File: src/rtl/diff_burst_rx.sv
// diff_burst_rx: receive side of a tristated differential pad pair.
// Each clk edge samples (i, ib) and decodes it as a valid bit (i != ib, bit = i)
// or as invalid (undriven or common-mode). A run of PRE_LEN valid-0 samples
// opens a burst. The next BL valid samples are then collected LSB first and
// delivered on data together with a one-cycle data_valid pulse. A single
// postamble sample, expected to be valid-0, follows every burst.
// Optional feature macro: DIFF_RX_ERRCNT_EN adds a saturating error counter
// that is exposed on err_cnt.
module diff_burst_rx #(
  parameter int BL      = 8,
  parameter int PRE_LEN = 2,
  parameter int ERR_W   = 8
) (
  input  logic          clk,
  input  logic          rst,
  input  logic          en,
  input  logic          i,
  input  logic          ib,
  output logic [BL-1:0] data,
  output logic          data_valid,
  output logic          err_invalid,
  output logic          err_postamble,
  output logic          busy
`ifdef DIFF_RX_ERRCNT_EN
  ,
  output logic [ERR_W-1:0] err_cnt
`endif
);

  localparam int IDX_W = $clog2(BL) + 1;

  typedef enum logic [1:0] {
    S_IDLE = 2'd0,
    S_PRE  = 2'd1,
    S_DATA = 2'd2,
    S_POST = 2'd3
  } state_t;

  // Refuse to elaborate with parameters outside the supported range.
  if (BL < 2 || BL > 32 || PRE_LEN < 1 || PRE_LEN > 15 || ERR_W < 1) begin : g_bad_param
    $error("diff_burst_rx: parameter out of range");
  end

  state_t           state_q;
  logic [3:0]       cnt_q;
  logic [IDX_W-1:0] idx_q;
  logic [BL-1:0]    shreg_q;
  logic [BL-1:0]    shreg_d;
  logic [BL-1:0]    data_q;
  logic             data_valid_q;
  logic             err_invalid_q;
  logic             err_postamble_q;
  logic             busy_q;

  logic s_vld;
  logic s_zero;
  logic last_bit;

  assign s_vld    = i ^ ib;
  assign s_zero   = s_vld & ~i;
  assign last_bit = (idx_q == IDX_W'(BL - 1));

  // Shift register with the current sample written at position idx.
  always_comb begin
    shreg_d = shreg_q;
    for (int k = 0; k < BL; k++) begin
      if (idx_q == IDX_W'(k)) shreg_d[k] = i;
    end
  end

  // Framing FSM. All outputs are registered, and pulse outputs default low.
  always_ff @(posedge clk or posedge rst) begin
    if (rst) begin
      state_q         <= S_IDLE;
      cnt_q           <= '0;
      idx_q           <= '0;
      shreg_q         <= '0;
      data_q          <= '0;
      data_valid_q    <= 1'b0;
      err_invalid_q   <= 1'b0;
      err_postamble_q <= 1'b0;
      busy_q          <= 1'b0;
    end else begin
      data_valid_q    <= 1'b0;
      err_invalid_q   <= 1'b0;
      err_postamble_q <= 1'b0;
      case (state_q)
        S_IDLE: begin
          if (en && s_zero) begin
            busy_q <= 1'b1;
            if (PRE_LEN == 1) begin
              state_q <= S_DATA;
              idx_q   <= '0;
            end else begin
              state_q <= S_PRE;
              cnt_q   <= 4'd1;
            end
          end
        end
        S_PRE: begin
          if (!en || !s_zero) begin
            // A short preamble is dropped without raising an error.
            state_q <= S_IDLE;
            cnt_q   <= '0;
            idx_q   <= '0;
            busy_q  <= 1'b0;
          end else if (cnt_q + 4'd1 == 4'(PRE_LEN)) begin
            state_q <= S_DATA;
            cnt_q   <= cnt_q + 4'd1;
            idx_q   <= '0;
          end else begin
            cnt_q <= cnt_q + 4'd1;
          end
        end
        S_DATA: begin
          if (!en) begin
            state_q <= S_IDLE;
            cnt_q   <= '0;
            idx_q   <= '0;
            busy_q  <= 1'b0;
          end else if (!s_vld) begin
            err_invalid_q <= 1'b1;
            state_q       <= S_IDLE;
            cnt_q         <= '0;
            idx_q         <= '0;
            busy_q        <= 1'b0;
          end else begin
            shreg_q <= shreg_d;
            if (last_bit) begin
              data_q       <= shreg_d;
              data_valid_q <= 1'b1;
              state_q      <= S_POST;
            end else begin
              idx_q <= idx_q + IDX_W'(1);
            end
          end
        end
        S_POST: begin
          // The postamble sample is never reused as a preamble sample.
          if (en && !s_zero) err_postamble_q <= 1'b1;
          state_q <= S_IDLE;
          cnt_q   <= '0;
          idx_q   <= '0;
          busy_q  <= 1'b0;
        end
        default: begin
          state_q <= S_IDLE;
          cnt_q   <= '0;
          idx_q   <= '0;
          busy_q  <= 1'b0;
        end
      endcase
    end
  end

  assign data          = data_q;
  assign data_valid    = data_valid_q;
  assign err_invalid   = err_invalid_q;
  assign err_postamble = err_postamble_q;
  assign busy          = busy_q;

`ifdef DIFF_RX_ERRCNT_EN
  logic [ERR_W-1:0] err_cnt_q;

  // Saturating count of error pulses. It is updated on the cycle after each pulse.
  always_ff @(posedge clk or posedge rst) begin
    if (rst) begin
      err_cnt_q <= '0;
    end else if ((err_invalid_q || err_postamble_q) && (err_cnt_q != {ERR_W{1'b1}})) begin
      err_cnt_q <= err_cnt_q + ERR_W'(1);
    end
  end

  assign err_cnt = err_cnt_q;
`endif

endmodule

File: config.mk
export PLATFORM = ihp-sg13g2
export DESIGN_NAME = diff_burst_rx
export DESIGN_NICKNAME = d
export VERILOG_FILES = /design/src/rtl/diff_burst_rx.sv
export SDC_FILE = /design/constraint.sdc
export NUM_CORES = 1
export LEC_CHECK = 0
export ABC_CLOCK_PERIOD_IN_PS = 1000
export BUFFER_PORTS_ARGS = -buffer_cell sg13g2_buf_2
export CAP_MARGIN = 20
export CORE_MARGIN = 24
export CORE_UTILIZATION = 40
export CTS_CLUSTER_DIAMETER = 80
export DETAILED_ROUTE_END_ITERATION = 10
export GPL_TIMING_DRIVEN = 0
export HOLD_SLACK_MARGIN = 0.05
export PLACE_DENSITY = 0.68
export SLEW_MARGIN = 5
export SYNTH_ARGS = -nofsm -noshare
export SYNTH_HDL_FRONTEND = slang
export SYNTH_SLANG_ARGS = --single-unit
File: constraint.sdc
create_clock -name clk -period 1 [get_ports clk]
set_input_delay 0.2 -clock clk [delete_from_list [all_inputs] [get_ports clk]]
set_output_delay 0.2 -clock clk [all_outputs]
set_load 0.01 [all_outputs]
==> impl_results.md, run 1 <==
- Run status: finished, violations left
- Failing checks: negative setup slack
- Syn Area/Cell: 19.1 um2
- PortBufs: 15
- Max-fanout violation count: 0
- Crit Reg-Reg Endpoint: shreg_q[1]
- Max Freq: 928 MHz
- Tap cells: 0
- Synth area leaders: dfrbpq_1 (54%), mux2_1 (14%), o21ai_1 (4.5%)
- Yosys warns: 1
- Kind of critical path: reg2reg
- Row cnt: 20
- Fillers: 327
- Drt wl/cell: 27.4 um
- Die Span Y: 129 um
- Routed WL: 5310 um
- Area leader, netlist: dfrbpq_1
- Seq/Total Area, Yosys: 53.9%
- Leak: 198 nW
- Tcrit/Tclk final: 108%
- Die width: 129 um
- Initial DRC count: 114
- Cells after synthesis: 138
- Worst slew margin: 90.8%
- Clk_skew: 0.00362 ns
- Area of the mapped netlist: 2640 um2
- GRT Metal4 Usage: 0.342%
- Worst-Skew Late Latency: 0.21 ns
- DPL Wire Length: 3310 um
- H-tree depth: 3
- Largest net degree at the start of global routing: 9
- Final setup violation count: 19
- Metal4 WL post-DR: 310 um
- CTS Sinks: 29
- Crit path launch type: flip-flop
- Starting density of the core: 43.0%
- Hold endpoint: state_q[1]
- Routed vias: 1,270
- WL Metal2: 2790 um
- Mapped Nets: 143
- Power Dens Cells: 683 nW/um2
- Reg2reg setup slack: -0.08 ns
- Metal2 Usage GRT: 10.8%
- Vias in the first global route: 1,263
- GRT Residual Overflow: 0
- Hold violation count in the final report: 0
- Worst path required time: 1.10 ns
- Io pins: 17
- Least-Margin Pin Slew: 0.229 ns
- Slowest Stage Delay on Critical Path: 0.18 ns
- Final Total Pwr: 2.30 mW
- Synth cell types: 28
- CTS clk-pin slew, worst paths: 0.04 ns
- Via density: 6.55
- Worst-case reg-to-reg path depth: 7
- Critical Path End Type: flip-flop
- Overall Global Routing Usage: 4.26%
- Clock Power Share: 27.0%
- Ant. Diodes: 0
- Crit-path slowest cell: dfrbpq_2
- Pre-Repair DR Iteration Count: 4
- Final hold slack: 0.186 ns
- Routed Antenna Nets: 0
- Hold crit path type: in2reg
- GRT Max-Usage Layer: Metal2
- Crit-path cells: nand3b_1 -> buf_1 -> nor2_2 -> buf_2 -> buf_8 -> buf_16 -> mux2_1
- Placed insts: 163
- Pint: 1.95 mW
- Layout area overhead: 27.5%
- Metal3 usage in global routing: 6.43%
- RD Place Congestion: 0.457
- Comb pwr share: 4.1%
- Register bit total from synthesis: 29
- DR WL Metal3: 2210 um
- Main synth FF type: dfrbpq_1
- DRC errors left: 0
- Reg2reg start: state_q[0]
- CTS Buf Count: 9
- Die Area: 16,700 um2
- Sequential share of power: 68.9%
- Peak supply drop: 4.84 mV
- RSZ-0062 raised after global routing: yes
- CP Max Fanout: 8
- First-pass GRT wire length: 7680 um
- Final-report max-slew violation count: 0
- Worst Path Arrival: 1.17 ns
- Clock buffer depth: 2
- Share of cells above drive strength 1: 30.4%
- Switching power: 349 uW
- CTS tree: built
- Post-synth top area share: 53.9%
- Min-Delay Path Depth: 3
- Max-cap violations: 0
- Final Critical Period: 1.08 ns
- Hold Crit Start: en
- Nets: 198
- Initial antenna violation count: 0
- Root Driver: buf_4
- Final std cells w/o fill: 194
- Net Sw Frac: 15.2%
- Setup ws final: -0.0774 ns
- Core ar.: 6130 um2
-- power by group through the flow --
stage	combinational [mW]	sequential, mW	clock, mW
finish	0.0937	1.58	0.620
global route	0.102	1.58	0.686
CTS	0.0860	1.58	0.633
detailed placement	0.0829	1.60	0
global placement	0.0738	1.60	0
floorplan	0.0544	1.60	0
-- flip-flops by register name (all words and copies together), names as in the netlist --
signal	flops
idx_q	4
state_q	2
busy	1
cnt_q	4
shreg_q	7
err_postamble	1
data	8
data_valid	1
err_invalid	1
-- cells by family (layout without fill, tap and decap cells) --
| family | after synthesis | count (layout) | share of synthesized area [%] |
|---|---|---|---|
| buf+inv | 15 | 71 | 4.82 |
| compound gates | 24 | 24 | 8.60 |
| mux | 20 | 20 | 13.8 |
| xor+xnor | 3 | 3 | 1.65 |
| simple gates | 47 | 47 | 17.3 |
| flops | 29 | 29 | 53.9 |
-- routing by layer --
layer	vias up	share of wire, %
Metal1	625	-
Metal2	592	53
Metal3	53	42
Metal4	0	5.8
Metal5	-	0
-- per-stage QoR --
stage               TNS (ns)  worst slack (ns)  util [%]  area (um2)
floorplan                  0            0.0156         -        2640
global placement       -5.49            -0.137      45.2        2770
detailed placement     -6.17            -0.380      46.4        2840
CTS                   -0.207           -0.0425      52.7        3230
global route           -2.15            -0.153      54.8        3360
finish                 -1.05           -0.0774      54.8        3360
-- what timing repair did --
action	in CTS	in global routing
hold buffers	0	0
pin swaps	3	7
setup buffers	20	6
gates resized for setup	20	19
endpoints found under the setup margin	23	25
-- critical path: cells and delay by family (launching register included) --
kind | cells | cell delay (ns)
and+or+nand+nor | 2 | 0.25
buffers and inverters | 4 | 0.38
DFF | 1 | 0.18
muxes | 1 | 0.15
-- placed cells by master (no fill, tap or decap), types with 4 or more instances in the layout --
| cell type | instances |
|---|---|
| nor2_1 | 7 |
| inv_1 | 12 |
| o21ai_1 | 13 |
| nand3_1 | 6 |
| dfrbpq_1 | 23 |
| buf_8 | 5 |
| buf_1 | 21 |
| a21oi_2 | 4 |
| buf_2 | 21 |
| buf_4 | 10 |
| mux2_1 | 20 |
| a21oi_1 | 4 |
| dfrbpq_2 | 6 |
| nand2_1 | 4 |
-- cell usage after synthesis, drive strengths merged, types with 3 or more instances --
library cell and count:
dfrbpq 29, nand3 6, a21oi 8, buf 6, o21ai 13, nand2 6, nand2b 3, nor3 5
nand3b 3, nor2 9, nor4 3, mux2 20, nor2b 4, inv 9
-- final cells by class --
class	count	area [um2]	share of cell area [%]
flip-flops and latches	29	1430	42.6
multi-input cells	94	1170	34.7
repair buffers	44	472	14.0
clock buffers	9	131	3.89
plain buffers	6	94.3	2.81
inverters	9	49.0	1.46
clock inverters	3	16.3	0.486
-- worst max-delay path by stage --
stage / startpoint / end / slack, ns / depth (start not counted)
after floorplan: state_q[0] / data[7] / 0.02 / 4
after global placement: rst / err_postamble / -0.14 / 2
after detailed placement: en / data[1] / -0.38 / 6
after CTS: state_q[0] / err_invalid / -0.04 / 11
after global routing: state_q[0] / shreg_q[6] / -0.15 / 6
final: state_q[0] / shreg_q[1] / -0.08 / 7
Power figures use the tool's default switching activity.
==> run 2, diff against run 1 <==
- CELL_PAD_IN_SITES_DETAIL_PLACEMENT: default -> 1
- CELL_PAD_IN_SITES_GLOBAL_PLACEMENT: default -> 1
- PLACE_DENSITY: 0.68 -> 0.79
==> impl_results.md, run 2 (synthesized netlist as in run 1, its figures left out) <==
- RSZ-0062 raised after global routing: yes
- Final-report max-slew violation count: 0
- Register area: 1430 um2
- CP Max Fanout: 4
- RD Place Congestion: 0.458
- CTS Sinks: 29
- Io pins: 17
- Row cnt: 20
- Hold violation count in the final report: 0
- Fillers: 399
- Root Driver: buf_4
- Worst slew margin: 90.2%
- Die Area: 16,700 um2
- Kind of critical path: reg2reg
- Clk_skew: 0.00447 ns
- Largest net degree at the start of global routing: 9
- Layout area overhead: 24.7%
- CTS tree: built
- Drt wl/cell: 30.7 um
- Nets: 196
- Starting density of the core: 43.0%
- Worst path required time: 1.10 ns
- Clock buffer depth: 2
- Core ar.: 6130 um2
- Tcrit/Tclk final: 114%
- PortBufs: 15
- Leak: 178 nW
- Pre-Repair DR Iteration Count: 4
- DRC errors left: 0
- Routed vias: 1,262
- Setup ws final: -0.142 ns
- Hold_buf cts: 0
- Tap cells: 0
- Final Cell Area: 3290 um2
- Hold crit path type: in2reg
- Routed Antenna Nets: 0
- Ant. Diodes: 0
- Peak supply drop: 3.12 mV
- Die width: 129 um
- Multi-input gate area: 1160 um2
- Worst Path Arrival: 1.24 ns
- Die Span Y: 129 um
- Least-Margin Pin Slew: 0.246 ns
- Area after DPL: 2840 um2
- CTS clk-pin slew, worst paths: 0.04 ns
- Overall Global Routing Usage: 5.04%
- Final Critical Period: 1.14 ns
- DPL Wire Length: 3790 um
- Vias in the first global route: 1,292
- Power Dens Cells: 700 nW/um2
- Max-fanout violation count: 0
- Final std cells w/o fill: 192
- Max reg flops: 8
- Crit path launch type: flip-flop
- GRT Residual Overflow: 0
- Most frequent cells in the layout: dfrbpq_1 (24), buf_2 (22), mux2_1 (20), buf_1 (20), o21ai_1 (13)
- Failing checks: negative setup slack
- Initial DRC count: 63
- Run status: finished, violations left
- First-pass GRT wire length: 8730 um
- CTS Buf Count: 9
- Final setup violation count: 20
- Via density: 6.57
- Placed insts: 163
- Critical Path End Type: flip-flop
- Worst-Skew Late Latency: 0.22 ns
- Worst-case reg-to-reg path depth: 7
- Fin util: 53.6%
- Commonest non-fill, non-tap cell in the layout: dfrbpq_1
- Routed WL: 5890 um
- Final Total Pwr: 2.30 mW
- Reg2reg setup slack: -0.14 ns
- Share of cells above drive strength 1: 29.2%
- Min-Delay Path Depth: 3
- Max-cap violations: 0
- H-tree depth: 3
- Initial antenna violation count: 0
- Max Freq: 876 MHz
[run 2: per-layer routing]
metal   vias up  wire [um]  part of all wire (%)  GRT usage, %
Metal3       50       2250                    38          6.85
Metal2      597       3290                    56          13.9
Metal1      615          -                     -             -
Metal4        0        351                   6.0         0.314
Metal5        -          0                     0             0
[run 2: area by class of cell]
cell class              count  area share, %
multi-input cells          94           35.4
clock inverters             3          0.497
repair buffers             42           12.7
clock buffers               9           3.97
flip-flops and latches     29           43.5
inverters                   9           1.49
plain buffers               6           2.43
[run 2: path summary, 6_finish.rpt]
check                                start          to
worst min-delay path                    en  state_q[1]
worst max-delay path            state_q[0]  shreg_q[3]
min in group asynchronous              rst  shreg_q[6]
worst max register to register  state_q[0]  shreg_q[3]
max in group asynchronous              rst     data[2]
worst min register to register  shreg_q[4]  shreg_q[4]
[run 2: what timing repair did]
item / 4_1_cts / 5_1_grt
pin swaps: 2 / 4
endpoints found under the hold margin: 0 / 0
setup endpoints to repair: 23 / 24
setup buffers: 15 / 6
gates cloned: 0 / 0
gates resized for setup: 16 / 18
[run 2: per-stage QoR]
step           setup WS (ns)  hold slack [ns]  TNS (ns)
2_1_floorplan         0.0156            0.279         0
3_3_place_gp          -0.155            0.307     -6.33
3_5_place_dp          -0.402            0.312     -7.49
4_1_cts              -0.0243            0.194    -0.124
5_1_grt               -0.182            0.192     -2.61
6_report              -0.142            0.206     -1.81
[run 2: power by group]
group | switching [mW] | total, mW | internal (mW)
clock | 0.287 | 0.624 | 0.337
combinational | 0.0622 | 0.0984 | 0.0361
sequential | 0.00791 | 1.58 | 1.57
total | 0.357 | 2.30 | 1.95
[run 2: worst max-delay path, cell delays in order, from the launching register on]
cell      delay, ns
dfrbpq_2       0.19
nand3b_1       0.13
buf_1          0.10
buf_2          0.08
nor2_2         0.09
buf_1          0.10
and4_1         0.17
mux2_1         0.16
==> run 3, diff against run 2 <==
- CELL_PAD_IN_SITES_DETAIL_PLACEMENT: 1 -> 2
- CELL_PAD_IN_SITES_GLOBAL_PLACEMENT: 1 -> 2
- CORE_UTILIZATION: 40 -> 36
- PLACE_DENSITY: 0.79 -> 0.82
==> impl_results.md, run 3 (synthesized netlist as in run 1, its figures left out) <==
- Run status: finished, violations left
- Failing checks: negative setup slack
- Worst slew margin: 90.4%
- RD Place Congestion: 0.470
- Tap cells: 0
- Ant. Diodes: 0
- Critical Path End Type: flip-flop
- Final Critical Period: 1.12 ns
- Most frequent cells in the layout: dfrbpq_1 (24), mux2_1 (20), buf_2 (20)
- Power Dens Cells: 699 nW/um2
- RSZ-0062 raised after global routing: yes
- Net Sw Frac: 15.7%
- CTS Sinks: 29
- H-tree depth: 3
- Max-cap violations: 0
- Clock Power Share: 27.2%
- Final hold slack: 0.203 ns
- Vias in the first global route: 1,308
- Layout area overhead: 25.2%
- Final std cells w/o fill: 188
- Switching power: 363 uW
- Worst path required time: 1.10 ns
- Root Driver: buf_4
- Die Area: 17,800 um2
- Nets: 192
- Comb pwr share: 4.1%
- Fillers: 423
- Setup ws final: -0.125 ns
- Largest net degree at the start of global routing: 9
- Tcrit/Tclk final: 112%
- Hold_buf cts: 0
- Fin util: 48.7%
- Max reg flops: 8
- Routed vias: 1,265
- Min-Delay Path Depth: 3
- Max-fanout violation count: 0
- Crit Reg-Reg Endpoint: data[7]
- Io pins: 17
- Commonest non-fill, non-tap cell in the layout: dfrbpq_1
- Hold Crit Start: en
- Row cnt: 21
- Final-report max-slew violation count: 0
- GRT Residual Overflow: 0
- Worst-case reg-to-reg path depth: 6
- Sequential share of power: 68.6%
- Overall Global Routing Usage: 4.71%
- Least-Margin Pin Slew: 0.242 ns
- Placed insts: 163
- PortBufs: 15
- Share of cells above drive strength 1: 29.8%
- Starting density of the core: 38.9%
- Hold endpoint: state_q[1]
- CTS tree: built
- Crit-path slowest cell: nor4_2
- Reg2reg setup slack: -0.12 ns
- CTS Buf Count: 9
- Worst Path Arrival: 1.23 ns
- Pint: 1.94 mW
- Register area: 1430 um2
- Routed WL: 6370 um
- First-pass GRT wire length: 9010 um
- CP Max Fanout: 8
- Die Span Y: 134 um
- Peak supply drop: 3.96 mV
- DRC errors left: 0
- Kind of critical path: reg2reg
- Hold crit path type: in2reg
- Initial antenna violation count: 0
- DPL Wire Length: 4090 um
- Initial DRC count: 56
- Max Freq: 889 MHz
- Final setup violation count: 13
- Crit path launch type: flip-flop
- Worst-Skew Late Latency: 0.22 ns
- Core ar.: 6780 um2
- Pre-Repair DR Iteration Count: 4
- Leak: 237 nW
- Routed Antenna Nets: 0
- Reg2reg start: state_q[0]
- Die width: 134 um
- Slowest Stage Delay on Critical Path: 0.23 ns
- Clock buffer depth: 2
- CTS clk-pin slew, worst paths: 0.04 ns
- Hold violation count in the final report: 0
- Via density: 6.73
- Clk_skew: 0.00636 ns
- Multi-input gate area: 1150 um2
- Crit-path cells: nand3b_1 -> buf_4 -> nor4_2 -> buf_8 -> buf_16 -> mux2_1
- Drt wl/cell: 33.9 um
-- run 3: worst max-delay path by stage --
| stage | start | end | slack, ns |
|---|---|---|---|
| 2_1_floorplan | state_q[0] | data[7] | 0.02 |
| 3_3_place_gp | rst | busy | -0.18 |
| 3_5_place_dp | en | data[7] | -0.40 |
| 4_1_cts | state_q[0] | data[1] | -0.06 |
| 5_1_grt | idx_q[3] | data[1] | -0.18 |
| 6_report | state_q[0] | data[7] | -0.12 |
-- run 3: cell type report --
class	count	area share, %
Buffer	6	2.47
Sequential cell	29	43.3
Clock inverter	3	0.495
Timing Repair Buffer	38	13.4
Inverter	9	1.54
Multi-Input combinational cell	94	34.9
Clock buffer	9	3.96
-- run 3: what timing repair did --
item / in CTS / in global routing
resized for setup: 21 / 15
setup buffers: 12 / 4
endpoints found under the hold margin: 0 / 0
pin swaps: 4 / 8
setup endpoints to repair: 23 / 24
-- run 3: metal layers --
layer | GRT usage (%) | routed length [um] | vias to the layer above
Metal5 | 0 | 0 | -
Metal4 | 0 | 226 | 0
Metal3 | 6.26 | 2230 | 46
Metal2 | 13.4 | 3910 | 606
Metal1 | - | - | 613
-- run 3: power groups by stage --
stage | registers [mW] | clock network, mW | logic, mW
after floorplan | 1.60 | 0 | 0.0544
after global placement | 1.60 | 0 | 0.0762
after detailed placement | 1.60 | 0 | 0.0854
after CTS | 1.58 | 0.638 | 0.0888
after global routing | 1.58 | 0.700 | 0.103
final | 1.58 | 0.628 | 0.0950
-- run 3: worst max-delay path: cells and delay by family, from the launching register on --
kind	cells	cell delay [ns]
simple gates	2	0.34
flops	1	0.20
buf+inv	3	0.31
mux	1	0.15
-- run 3: through the flow --
step | setup TNS (ns) | area (um2) | power (mW) | setup WS [ns]
2_1_floorplan | 0 | 2640 | 1.65 | 0.0156
3_3_place_gp | -7.18 | 2770 | 1.67 | -0.175
3_5_place_dp | -6.44 | 2840 | 1.68 | -0.397
4_1_cts | -0.389 | 3180 | 2.31 | -0.0603
5_1_grt | -1.91 | 3300 | 2.39 | -0.176
6_report | -1.08 | 3300 | 2.31 | -0.125
